`config.mk`:
```
export PLATFORM = asap7
export DESIGN_NAME = lsu_store_buffer_flat
export DESIGN_NICKNAME = d
export VERILOG_FILES = /design/src/rtl/lsu_pkg.sv /design/src/rtl/lsu_store_buffer_if.sv /design/src/rtl/lsu_stb_fifo.sv /design/src/rtl/lsu_store_buffer.sv /design/src/flat_wrapper.sv
export SDC_FILE = /design/constraint.sdc
export NUM_CORES = 1
export LEC_CHECK = 0
export BUFFER_PORTS_ARGS = -buffer_cell BUFx4_ASAP7_75t_R
export CAP_MARGIN = 20
export CELL_PAD_IN_SITES_DETAIL_PLACEMENT = 2
export CELL_PAD_IN_SITES_GLOBAL_PLACEMENT = 2
export CORE_MARGIN = 1.5
export CORE_UTILIZATION = 36
export CORNER = BC
export DETAILED_ROUTE_END_ITERATION = 7
export PLACE_DENSITY = 0.77
export SLEW_MARGIN = 20
export SYNTH_ARGS = -nofsm -noshare
export SYNTH_HDL_FRONTEND = slang
export SYNTH_SLANG_ARGS = --single-unit
```
`constraint.sdc`:
```
# times in ps, capacitances in fF
create_clock -name clk -period 345 [get_ports clk]
set_input_delay 17.25 -clock clk [delete_from_list [all_inputs] [get_ports clk]]
set_output_delay 17.25 -clock clk [all_outputs]
set_load 10 [all_outputs]
```
`src/rtl/lsu_pkg.sv`:
```
// Shared types and default sizing for the LSU store buffer.
package lsu_pkg;

  localparam int LSU_DATA_WIDTH = 32;
  localparam int LSU_ADDR_WIDTH = 32;
  localparam int LSU_STB_DEPTH  = 4;

  typedef enum logic [1:0] {
    DRN_IDLE  = 2'd0,
    DRN_WRITE = 2'd1,
    DRN_GAP   = 2'd2
  } drain_state_e;

  function automatic int ptr_width(input int depth);
    return (depth > 1) ? $clog2(depth) : 1;
  endfunction

endpackage

```
`src/rtl/lsu_store_buffer_if.sv`:
```
// Pipeline request/response and data-memory port signals of the LSU store buffer.
interface lsu_store_buffer_if
  import lsu_pkg::*;
#(
  parameter int DATA_WIDTH = LSU_DATA_WIDTH,
  parameter int ADDR_WIDTH = LSU_ADDR_WIDTH
);

  logic                  lsu_st_valid;
  logic                  lsu_ld_valid;
  logic [ADDR_WIDTH-1:0] lsu_addr;
  logic [DATA_WIDTH-1:0] lsu_wr_data;
  logic [DATA_WIDTH-1:0] lsu_rd_data;
  logic                  lsu_stall;
  logic                  mem_wr_en;
  logic                  mem_rd_en;
  logic [ADDR_WIDTH-1:0] mem_addr;
  logic [DATA_WIDTH-1:0] mem_wr_data;
  logic [DATA_WIDTH-1:0] mem_rd_data;
  logic                  mem_ready;

  modport slave (
    input  lsu_st_valid, lsu_ld_valid, lsu_addr, lsu_wr_data, mem_rd_data, mem_ready,
    output lsu_rd_data, lsu_stall, mem_wr_en, mem_rd_en, mem_addr, mem_wr_data
  );

  modport master (
    output lsu_st_valid, lsu_ld_valid, lsu_addr, lsu_wr_data, mem_rd_data, mem_ready,
    input  lsu_rd_data, lsu_stall, mem_wr_en, mem_rd_en, mem_addr, mem_wr_data
  );

endinterface

```
`src/rtl/lsu_stb_fifo.sv`:
```
// Circular store buffer with occupancy count, head-entry outputs and youngest-match forwarding.
module lsu_stb_fifo
  import lsu_pkg::*;
#(
  parameter int DATA_WIDTH = LSU_DATA_WIDTH,
  parameter int ADDR_WIDTH = LSU_ADDR_WIDTH,
  parameter int DEPTH      = LSU_STB_DEPTH
) (
  input  logic                  clk,
  input  logic                  reset,
  input  logic                  push,
  input  logic [ADDR_WIDTH-1:0] push_addr,
  input  logic [DATA_WIDTH-1:0] push_data,
  input  logic                  pop,
  input  logic [ADDR_WIDTH-1:0] lookup_addr,
  output logic                  full,
  output logic                  empty,
  output logic [ADDR_WIDTH-1:0] head_addr,
  output logic [DATA_WIDTH-1:0] head_data,
  output logic                  hit,
  output logic [DATA_WIDTH-1:0] hit_data
);

  localparam int PW = ptr_width(DEPTH);

  logic [DEPTH-1:0]      valid;
  logic [ADDR_WIDTH-1:0] addr_mem [DEPTH];
  logic [DATA_WIDTH-1:0] data_mem [DEPTH];
  logic [PW-1:0]         head;
  logic [PW-1:0]         tail;
  logic [PW:0]           count;
  logic [PW-1:0]         idx;

  // push never targets a full buffer and pop never an empty one, so head != tail when both fire
  always_ff @(posedge clk) begin
    if (reset) begin
      valid <= '0;
      head  <= '0;
      tail  <= '0;
      count <= '0;
    end else begin
      if (push) begin
        valid[tail]    <= 1'b1;
        addr_mem[tail] <= push_addr;
        data_mem[tail] <= push_data;
        tail           <= tail + 1'b1;
      end
      if (pop) begin
        valid[head] <= 1'b0;
        head        <= head + 1'b1;
      end
      case ({push, pop})
        2'b10:   count <= count + 1'b1;
        2'b01:   count <= count - 1'b1;
        default: count <= count;
      endcase
    end
  end

  assign full      = (count == (PW+1)'(DEPTH));
  assign empty     = (count == '0);
  assign head_addr = addr_mem[head];
  assign head_data = data_mem[head];

  // Walk oldest to youngest so the last match seen is the youngest store.
  always_comb begin
    hit      = 1'b0;
    hit_data = '0;
    idx      = head;
    for (int i = 0; i < DEPTH; i++) begin
      idx = head + PW'(i);
      if (valid[idx] && (addr_mem[idx] == lookup_addr)) begin
        hit      = 1'b1;
        hit_data = data_mem[idx];
      end
    end
  end

endmodule

```
`src/rtl/lsu_store_buffer.sv`:
```
// LSU top: drain FSM moving buffered stores to a multi-cycle memory, port mux and stall logic.
// state | meaning
// IDLE  | port free for loads; start a drain when the buffer holds an entry
// WRITE | head entry presented to memory until write-done
// GAP   | one write-free cycle that guarantees a load slot
module lsu_store_buffer
  import lsu_pkg::*;
#(
  parameter int DATA_WIDTH = LSU_DATA_WIDTH,
  parameter int ADDR_WIDTH = LSU_ADDR_WIDTH,
  parameter int STB_DEPTH  = LSU_STB_DEPTH
) (
  input logic               clk,
  input logic               reset,
  lsu_store_buffer_if.slave bus
);

  drain_state_e          state_q;
  drain_state_e          state_d;
  logic                  first_cyc_q;
  logic                  first_cyc_d;
  logic [ADDR_WIDTH-1:0] addr_hold_q;
  logic [DATA_WIDTH-1:0] wdata_hold_q;

  logic                  push;
  logic                  pop;
  logic                  wr_active;
  logic                  full;
  logic                  empty;
  logic [ADDR_WIDTH-1:0] head_addr;
  logic [DATA_WIDTH-1:0] head_data;
  logic                  fwd_hit;
  logic [DATA_WIDTH-1:0] fwd_data;

  logic                  req_conflict;
  logic                  ld_miss;
  logic                  rd_port;

  lsu_stb_fifo #(
    .DATA_WIDTH (DATA_WIDTH),
    .ADDR_WIDTH (ADDR_WIDTH),
    .DEPTH      (STB_DEPTH)
  ) u_fifo (
    .clk         (clk),
    .reset       (reset),
    .push        (push),
    .push_addr   (bus.lsu_addr),
    .push_data   (bus.lsu_wr_data),
    .pop         (pop),
    .lookup_addr (bus.lsu_addr),
    .full        (full),
    .empty       (empty),
    .head_addr   (head_addr),
    .head_data   (head_data),
    .hit         (fwd_hit),
    .hit_data    (fwd_data)
  );

  always_ff @(posedge clk) begin
    if (reset) begin
      state_q      <= DRN_IDLE;
      first_cyc_q  <= 1'b0;
      addr_hold_q  <= '0;
      wdata_hold_q <= '0;
    end else begin
      state_q      <= state_d;
      first_cyc_q  <= first_cyc_d;
      addr_hold_q  <= bus.mem_addr;
      wdata_hold_q <= bus.mem_wr_data;
    end
  end

  // mem_ready is stale on the first WRITE cycle, so completion waits for first_cyc to clear.
  always_comb begin
    state_d     = state_q;
    first_cyc_d = first_cyc_q;
    pop         = 1'b0;
    wr_active   = 1'b0;
    case (state_q)
      DRN_IDLE: begin
        if (!empty) begin
          state_d     = DRN_WRITE;
          first_cyc_d = 1'b1;
        end
      end
      DRN_WRITE: begin
        wr_active   = 1'b1;
        first_cyc_d = 1'b0;
        if (bus.mem_ready && !first_cyc_q) begin
          pop     = 1'b1;
          state_d = DRN_GAP;
        end
      end
      DRN_GAP: begin
        state_d = DRN_IDLE;
      end
      default: begin
        state_d     = DRN_IDLE;
        first_cyc_d = 1'b0;
      end
    endcase
  end

  // A full buffer stalls a store even when the head retires this same cycle.
  assign req_conflict = bus.lsu_st_valid && bus.lsu_ld_valid;
  assign ld_miss      = bus.lsu_ld_valid && !fwd_hit;
  assign rd_port      = ld_miss && !wr_active && !req_conflict;

  assign bus.lsu_stall   = req_conflict
                         || (ld_miss && wr_active)
                         || (bus.lsu_st_valid && full);
  assign push            = bus.lsu_st_valid && !bus.lsu_stall;

  assign bus.mem_wr_en   = wr_active;
  assign bus.mem_rd_en   = rd_port;
  assign bus.mem_addr    = wr_active ? head_addr :
                           rd_port   ? bus.lsu_addr : addr_hold_q;
  assign bus.mem_wr_data = wr_active ? head_data : wdata_hold_q;
  assign bus.lsu_rd_data = fwd_hit ? fwd_data : bus.mem_rd_data;

endmodule
```
`src/flat_wrapper.sv`:
```
// flat-port wrapper written by rule: the top's interface ports become plain ports
module lsu_store_buffer_flat import lsu_pkg::*;
#(
  parameter int DATA_WIDTH = LSU_DATA_WIDTH,
  parameter int ADDR_WIDTH = LSU_ADDR_WIDTH,
  parameter int STB_DEPTH  = LSU_STB_DEPTH
)
  (clk, reset, bus_lsu_st_valid, bus_lsu_ld_valid, bus_lsu_addr, bus_lsu_wr_data, bus_mem_rd_data, bus_mem_ready, bus_lsu_rd_data, bus_lsu_stall, bus_mem_wr_en, bus_mem_rd_en, bus_mem_addr, bus_mem_wr_data);
  lsu_store_buffer_if #(.DATA_WIDTH(DATA_WIDTH), .ADDR_WIDTH(ADDR_WIDTH)) bus_i ();
  input logic clk;
  input logic reset;
  input wire logic [$bits(bus_i.lsu_st_valid)-1:0] bus_lsu_st_valid;
  input wire logic [$bits(bus_i.lsu_ld_valid)-1:0] bus_lsu_ld_valid;
  input wire logic [$bits(bus_i.lsu_addr)-1:0] bus_lsu_addr;
  input wire logic [$bits(bus_i.lsu_wr_data)-1:0] bus_lsu_wr_data;
  input wire logic [$bits(bus_i.mem_rd_data)-1:0] bus_mem_rd_data;
  input wire logic [$bits(bus_i.mem_ready)-1:0] bus_mem_ready;
  output wire logic [$bits(bus_i.lsu_rd_data)-1:0] bus_lsu_rd_data;
  output wire logic [$bits(bus_i.lsu_stall)-1:0] bus_lsu_stall;
  output wire logic [$bits(bus_i.mem_wr_en)-1:0] bus_mem_wr_en;
  output wire logic [$bits(bus_i.mem_rd_en)-1:0] bus_mem_rd_en;
  output wire logic [$bits(bus_i.mem_addr)-1:0] bus_mem_addr;
  output wire logic [$bits(bus_i.mem_wr_data)-1:0] bus_mem_wr_data;
  assign bus_i.lsu_st_valid = bus_lsu_st_valid;
  assign bus_i.lsu_ld_valid = bus_lsu_ld_valid;
  assign bus_i.lsu_addr = bus_lsu_addr;
  assign bus_i.lsu_wr_data = bus_lsu_wr_data;
  assign bus_i.mem_rd_data = bus_mem_rd_data;
  assign bus_i.mem_ready = bus_mem_ready;
  assign bus_lsu_rd_data = bus_i.lsu_rd_data;
  assign bus_lsu_stall = bus_i.lsu_stall;
  assign bus_mem_wr_en = bus_i.mem_wr_en;
  assign bus_mem_rd_en = bus_i.mem_rd_en;
  assign bus_mem_addr = bus_i.mem_addr;
  assign bus_mem_wr_data = bus_i.mem_wr_data;
  lsu_store_buffer #(.DATA_WIDTH(DATA_WIDTH), .ADDR_WIDTH(ADDR_WIDTH), .STB_DEPTH(STB_DEPTH)) u_core (.clk(clk), .reset(reset), .bus(bus_i));
endmodule
```
==> results of run 1 <==
critical path, cell delays in order (launching register included):
cell,delay (ps)
DFFHQNx3,58
BUFx12f,19
BUFx4f,26
NAND2x1,9
OA211x2,29
OR3x1,22
AO22x1,24
OR5x1,34
OR4x2,41
BUFx6f,21
OR3x1,30
OA21x2,14
AOI211x1,13
OR3x2,17
BUFx4,24
routing by layer:
metal	track usage	vias up	share of wire
M6	0	0	0
M2	0.268	19500	0.38
M7	0	-	0
M3	0.268	1412	0.52
M4	0.0180	186	0.072
M5	0.0184	0	0.025
M1	-	12700	-
worst max path at each step:
stage                                endpoint  cells after the start                               start
after detailed placement     bus_mem_addr[23]                     15  u_core.u_fifo.head[0]$_SDFFE_PP0P_
final                      bus_lsu_rd_data[3]                     14  u_core.u_fifo.head[0]$_SDFFE_PP0P_
after CTS                 bus_lsu_rd_data[14]                     14  u_core.u_fifo.head[0]$_SDFFE_PP0P_
after global routing       bus_lsu_rd_data[3]                     14  u_core.u_fifo.head[0]$_SDFFE_PP0P_
after global placement       bus_mem_addr[16]                     15  u_core.u_fifo.head[0]$_SDFFE_PP0P_
after floorplan              bus_mem_addr[10]                     16  u_core.u_fifo.head[0]$_SDFFE_PP0P_
per-stage QoR:
step / setup slack (ps) / cell area (um2)
3_5_place_dp: -76.3 / 428
3_3_place_gp: -73.2 / 428
5_1_grt: -168 / 461
4_1_cts: -150 / 457
6_report: -164 / 461
2_1_floorplan: -20.1 / 385
timing repair:
item / in CTS / in global routing
endpoints found under the setup margin: 131 / 129
cloned: 5 / 1
pin swaps: 3 / 19
resized for setup: 44 / 54
hold buffers: 247 / 0
setup buffers: 2 / 10
hold endpoints to repair: 284 / 0
layout make-up:
class	count	area, um2
Timing Repair Buffer	901	85.4
Fill cell	6951	593
Tap cell	301	8.78
Sequential cell	336	98.1
Multi-Input combinational cell	2442	249
Inverter	227	10.1
Clock buffer	32	8.63
Clock inverter	4	0.569
synth_stat cells (all sizes together):
cell type / count
OR4: 26
AO211: 5
OA33: 4
AND2: 253
OR5: 39
AND5: 8
AO32: 36
AO221: 6
NOR3: 10
BUF: 320
AO21: 446
INV: 227
AO22: 10
XOR2: 16
DFFHQN: 336
OAI21: 28
NOR2: 316
OR2: 12
NAND3: 2
AND3: 24
AOI221: 1
AOI21: 117
OAI22: 2
AND4: 10
OR3: 110
OA21: 192
AOI211: 59
OA211: 305
AOI22: 5
OA22: 3
XNOR2: 70
NAND2: 326
kinds of logic after synthesis:
family | after synthesis
xor+xnor | 86
compound gates | 1219
flops | 336
buf+inv | 547
simple gates | 1136
state kept, by name, indices dropped and copies added (netlist names), named ones only:
signal,count
u_core.u_fifo.addr_mem,128
u_core.u_fifo.data_mem,128
u_core.addr_hold_q,32
u_core.wdata_hold_q,32
u_core.u_fifo.valid,4
u_core.u_fifo.count,3
u_core.state_q,2
u_core.u_fifo.head,2
u_core.u_fifo.tail,2
u_core.first_cyc_q,1
report_power, final:
group          switching [mW]  internal, mW  leakage, nW
clock network           0.589         0.714         8.83
registers               0.409          2.19         49.7
logic                    2.99          3.07          272
total                    3.98          5.97          330
==> impl_summary.md, run 1 <==
Outcome
The run finished, with violations left. The final reports fail on negative setup slack.

Setup path
The endpoint of the worst-slack reg-to-reg timing path is u_core.addr_hold_q[2]$_SDFF_PP0_. The internal reg-to-reg setup slack is -51 ps. The critical path arrival is 492 ps. The worst endpoint required time is 328 ps. The element type at the critical path start is a flip-flop. The path type of the worst setup path is reg2out. The category of the worst setup path capture point is an output pin. Along the worst path, the maximum fanout reaches 24.

The worst register-to-register path has a depth of 15. The critical register-to-register path startpoint is u_core.u_fifo.head[0]$_SDFFE_PP0P_.

Route
The first TritonRoute pass finished after 5 iterations. In this run, the number of DRC markers left after iteration 0 of detailed routing was 649. The detailed-route via count is 33,800. The number of design rule violations left after detail routing is 0. The per-cell routed wire length is 3.10 um. After detailed routing, the number of vias per cell comes to 7.97. The aggregate routed wire length is 13.1 mm.

Detailed routing placed a total of 6.84 mm of wire on M3. The M2 routed wirelength after detailed routing is 5.03 mm. The count of nets left with antenna violations once routing finished came out at 0. After detailed routing, the M4 layer carries 940 um of wire.

Timing
Adding up every negative setup slack in the final design gives -11,612 ps. Based on the critical path, the design can be clocked at up to 1960 MHz. Setup repair after global routing could not meet its margin everywhere. The tightest hold path in the finished design has a slack of 4.08 ps. The pin slew with the least headroom to its limit is 226 ps. The final critical-path required period is 509 ps. The setup slack of the critical path after layout is -164 ps. In this run the tightest slew margin relative to its limit is 0.294. The count of endpoints failing hold in the final timing report is 0. Between clock sinks in the finished design, the worst skew comes to 9.33 ps. Of the available clock period, the critical path in the final layout requires 1.48. The number of max-slew violations in the final report was 0. The setup violation total in the final timing report is 114.

CTS
The clock network latency to the later pin of the worst-skew pair is 74 ps. The total clock sinks is 336. The number of buffers created by CTS is 21. The buffer levels on the longest clock path is 3. TritonCTS built the clock tree.

Clock-pin slew was measured on the worst setup and hold paths at 18 ps. The library cell used as clock root buffer is BUFx8. CTS built an H-tree with a depth of 1.

Place
The placer congestion estimate is 0.623. The sum of net half-perimeters after detailed placement is 9.31 mm. The number of buffers inserted by port buffering is 199. In this run, placement finished with an instance count of 3,941.

Logic synthesis
In the post-synthesis netlist, the biggest area contributors are DFFHQNx1, AO21x1, OA211x2, NAND2x1, NOR2x1. The area share of the leading cell type in the synthesized netlist is 0.257. The share of synthesized cell area in full adder, half adder and majority cells is 0. The total of warnings raised by yosys is 1.

The net count after synthesis is 3,425. The average instance area after synthesis is 0.115 um2. Of the synthesized area, sequential elements account for 0.257. The main combinational cell family by area after synthesis is compound AO/OA/AOI/OAI gates.

The top cell type by total area after synthesis is DFFHQNx1. Synthesis instantiated 39 different standard cells from the library. The cell count after synthesis is 3,324. Counting flops and latches in the post-synthesis netlist gives 336.

The basic-gate share of the synthesized area counting and, or, nand and nor cells is 0.269. The cell area that synthesis handed to floorplanning was 381 um2. Of the total synthesized cell area, the portion taken by XOR and XNOR cells is 0.0362. The area fraction in compound gates after synthesis is 0.345.

Final layout
The final cell count without fillers is 4,243. The utilization of the core after routing is 0.437. The net count of the finished layout is 4,030. Compared with the post-synthesis result, the final layout area differs by 21.0%.

The number of antenna diodes in the final layout is 0. The library cells used most frequently in the layout, excluding fill and tap cells, are AO21x1, BUFx3, DFFHQNx1. Of the cells placed in the final design, the portion with a size suffix greater than 1 is 0.471. The leading cell type in the layout, fill and taps excluded is AO21x1.

Power
Summing internal, switching and leakage power gives 9.96 mW. VDD sags by at most 9.28 mV. The leakage power total is 330 nW.

The power per cell area is 21,600 nW/um2.

Die
The floorplan step set the die height to 35.5 um. The width of the chip is 35.5 um. The number of placed I/O pins is 200. The total area inside the core boundary comes to 1050 um2.

The initial utilization of the core area, before any placement, comes to 0.361. The die covers 1260 um2. The initialized floorplan defines 120 standard-cell rows.

Flow run
Max-cap violations in this run came to 0.

GRT
In the global route stage, overall resource usage came out at 0.119. Entering global routing, the biggest net connects 90 pins. The total global routing overflow is 0.

The number of global-route vias before repair came to 31,600. The first-pass GRT wire length is 19.0 mm.

Hold path
The cell depth of the worst hold path is 4. The worst hold path terminates at u_core.u_fifo.addr_mem[3][13]$_DFFE_PP_. In this run the worst hold path is classified as in2reg. The startpoint identified for the worst hold timing path is bus_lsu_addr[13].
Power figures use the tool's default switching activity.
==> inputs of run 2 (changes only) <==
--- a/config.mk
+++ b/config.mk
@@ -14,6 +14,7 @@
 export CORNER = BC
 export DETAILED_ROUTE_END_ITERATION = 7
 export PLACE_DENSITY = 0.77
+export RECOVER_POWER = 50
 export SLEW_MARGIN = 20
 export SYNTH_ARGS = -nofsm -noshare
 export SYNTH_HDL_FRONTEND = slang
==> run 2 against run 1 <==
Against the previous run:
- the run still ends with negative setup slack unresolved
- non-clock buffer count unchanged
- final cell count stayed put
- routed wire length about the same
- critical endpoint unchanged
- largest power group unchanged
==> impl_summary.md, run 2 (synthesized netlist as in run 1, its figures left out) <==
Outcome
The checks that failed: negative setup slack. The run finished, with violations left.

Route
The per-cell routed wire length is 3.10 um. The aggregate routed wire length is 13.1 mm. The per-cell via count in the routed design is 7.97.

The count of routing violations after the opening detailed-route iteration is 649. Before antenna repair, the detailed router went through 5 iterations. The count of nets left with antenna violations once routing finished came out at 0.

After detailed routing, the number of remaining DRC violations is 0. The detailed-route via count is 33,800.

CTS
The clock network latency to the later pin of the worst-skew pair is 74 ps. CTS placed an instance of BUFx8 at the clock tree root. The buffer levels on the longest clock path is 3. The total clock sinks is 336.

The CTS clock-pin slew for the worst setup and hold paths is 18 ps. The H-tree level count is 1. The number of buffers created by CTS is 21. TritonCTS built the clock tree.

Final layout
Counting the fill cells in the layout gives 6,952. The top cell types in the final layout, fill and taps aside, are AO21x1, BUFx3, DFFHQNx1. Leaving out fill and tap cells, the most frequent cell in the layout is AO21x1.

The largest registers in the layout are u_core.u_fifo.addr_mem x128, u_core.u_fifo.data_mem x128. The count of inserted antenna diode cells is 0. The count of cells in the finished layout, fillers not included, comes to 4,243. The area overhead of the layout relative to synthesis is 21.0%.

The fraction of final layout cells sized beyond drive strength 1 is 0.471. The number of nets in the finished design is 4,030. In the final layout, flip-flops and latches occupy 98.1 um2. The area used by multi-input combinational logic is 249 um2.

Place
The placement-stage worst setup slack is -76.3 ps. The number of cells in the design after placement is 3,941. The placer congestion estimate is 0.623.

The number of buffers inserted by port buffering is 199. Once detailed placement completed, the half-perimeter wirelength came to 9.31 mm.

Die
The area of the core is 1050 um2. The number of placed I/O pins is 200. The area of the die is 1260 um2. The width of the chip is 35.5 um. The initial cell density of the core is 0.361.

The floorplan has 120 rows. The vertical die dimension is 35.5 um.

Timing
The period utilization is 1.48. The maximum clock frequency is 1960 MHz. In this run the tightest slew margin relative to its limit is 0.290. Subtracting the final worst setup slack from the clock period gives 509 ps. The count of endpoints failing hold in the final timing report is 0.

Once routing completed, OpenROAD measured the worst setup slack at -164 ps. The pin slew with the least headroom to its limit is 227 ps. Setup repair after global routing could not meet its margin everywhere. The setup violation total in the final timing report is 114. The number of max-slew violations in the final report is 0. On the final layout, the worst clock skew is 9.33 ps.

Setup path
Data on the critical path is required at its endpoint by 328 ps. Counting cells, the worst reg-to-reg path comes to 15. The startpoint of the worst setup timing path is u_core.u_fifo.head[0]$_SDFFE_PP0P_. Across all register-to-register paths, the minimum setup slack is -51 ps. The category of the worst setup path capture point is an output pin. The maximum fanout along the worst path is 24.

The endpoint of the worst-slack reg-to-reg timing path is u_core.addr_hold_q[2]$_SDFF_PP0_. The worst setup path is of the reg2out kind. The critical path arrival is 492 ps. The critical register-to-register path startpoint is u_core.u_fifo.head[0]$_SDFFE_PP0P_. The worst setup path is launched from a flip-flop.

GRT
Summed over all layers, the global routing overflow is 0. Across every metal layer, demand over resource in global routing totals 0.119. The first global-routing pass estimated 19.0 mm of wire.

The number of global-route vias before repair is 31,600. Entering global routing, the biggest net connects 90 pins.

Hold path
The worst hold path was traced through 4 stages. The end of the worst hold path is u_core.u_fifo.addr_mem[3][13]$_DFFE_PP_. The startpoint identified for the worst hold timing path is bus_lsu_addr[13]. The class of the worst hold path is in2reg.

Power
The power per cell area is 21,600 nW/um2. The peak supply drop is 9.28 mV. In this run the static leakage power is 330 nW.

Flow run
The max-cap violation count is 0.
run 2: area by class of cell:
cell class,count,area share
well taps,301,0.0191
clock inverters,4,0.00123
clock buffers,32,0.0187
multi-input cells,2442,0.541
flip-flops and latches,336,0.213
repair buffers,901,0.185
inverters,227,0.0220
run 2: worst max-delay path by stage:
stage,cells after the start,end,slack [ps]
2_1_floorplan,16,bus_mem_addr[10],-20
3_3_place_gp,15,bus_mem_addr[16],-73
3_5_place_dp,15,bus_mem_addr[23],-76
6_report,14,bus_lsu_rd_data[3],-164
4_1_cts,14,bus_lsu_rd_data[14],-150
5_1_grt,14,bus_lsu_rd_data[3],-168
run 2: routing by layer:
metal | vias to the layer above | routed length, um | global-route usage
M2 | 19500 | 5030 | 0.268
M7 | - | 0 | 0
M3 | 1412 | 6850 | 0.268
M6 | 0 | 0 | 0
M4 | 184 | 940 | 0.0180
M5 | 0 | 325 | 0.0184
M1 | 12700 | - | -
run 2: repair_timing:
item                                   CTS  global route
setup endpoints to repair              131           129
cloned                                   5             1
setup buffers                            2            10
hold buffers                           247             0
endpoints found under the hold margin  284             0
pin swaps                                3            19
gates resized for setup                 44            54
run 2: worst max-delay path, cell delays in order (launching register included):
cell and delay, ps:
DFFHQNx3 58, BUFx12f 19, BUFx4f 26, NAND2x1 9
OA211x2 29, OR3x1 22, AO22x1 24, OR5x1 34
OR4x2 41, BUFx6f 21, OR3x1 30, OA21x2 14
AOI211x1 13, OR3x2 17, BUFx4 24
run 2: through the flow:
stage               setup TNS (ps)  total power, mW  cell area, um2  utilization  hold slack, ps
CTS                         -10631             9.91             457        0.434          0.0206
floorplan                    -1429             7.14             385            -            20.8
global placement             -5791             8.45             428        0.406            38.2
finish                      -11619             9.96             461        0.437            4.08
detailed placement           -6111             8.50             428        0.406            39.0
global route                -12293             10.2             461        0.437            1.63
run 2: power by group:
part	internal (mW)	switching, mW
clock network	0.714	0.589
registers	2.19	0.409
logic	3.07	2.99
total	5.97	3.98
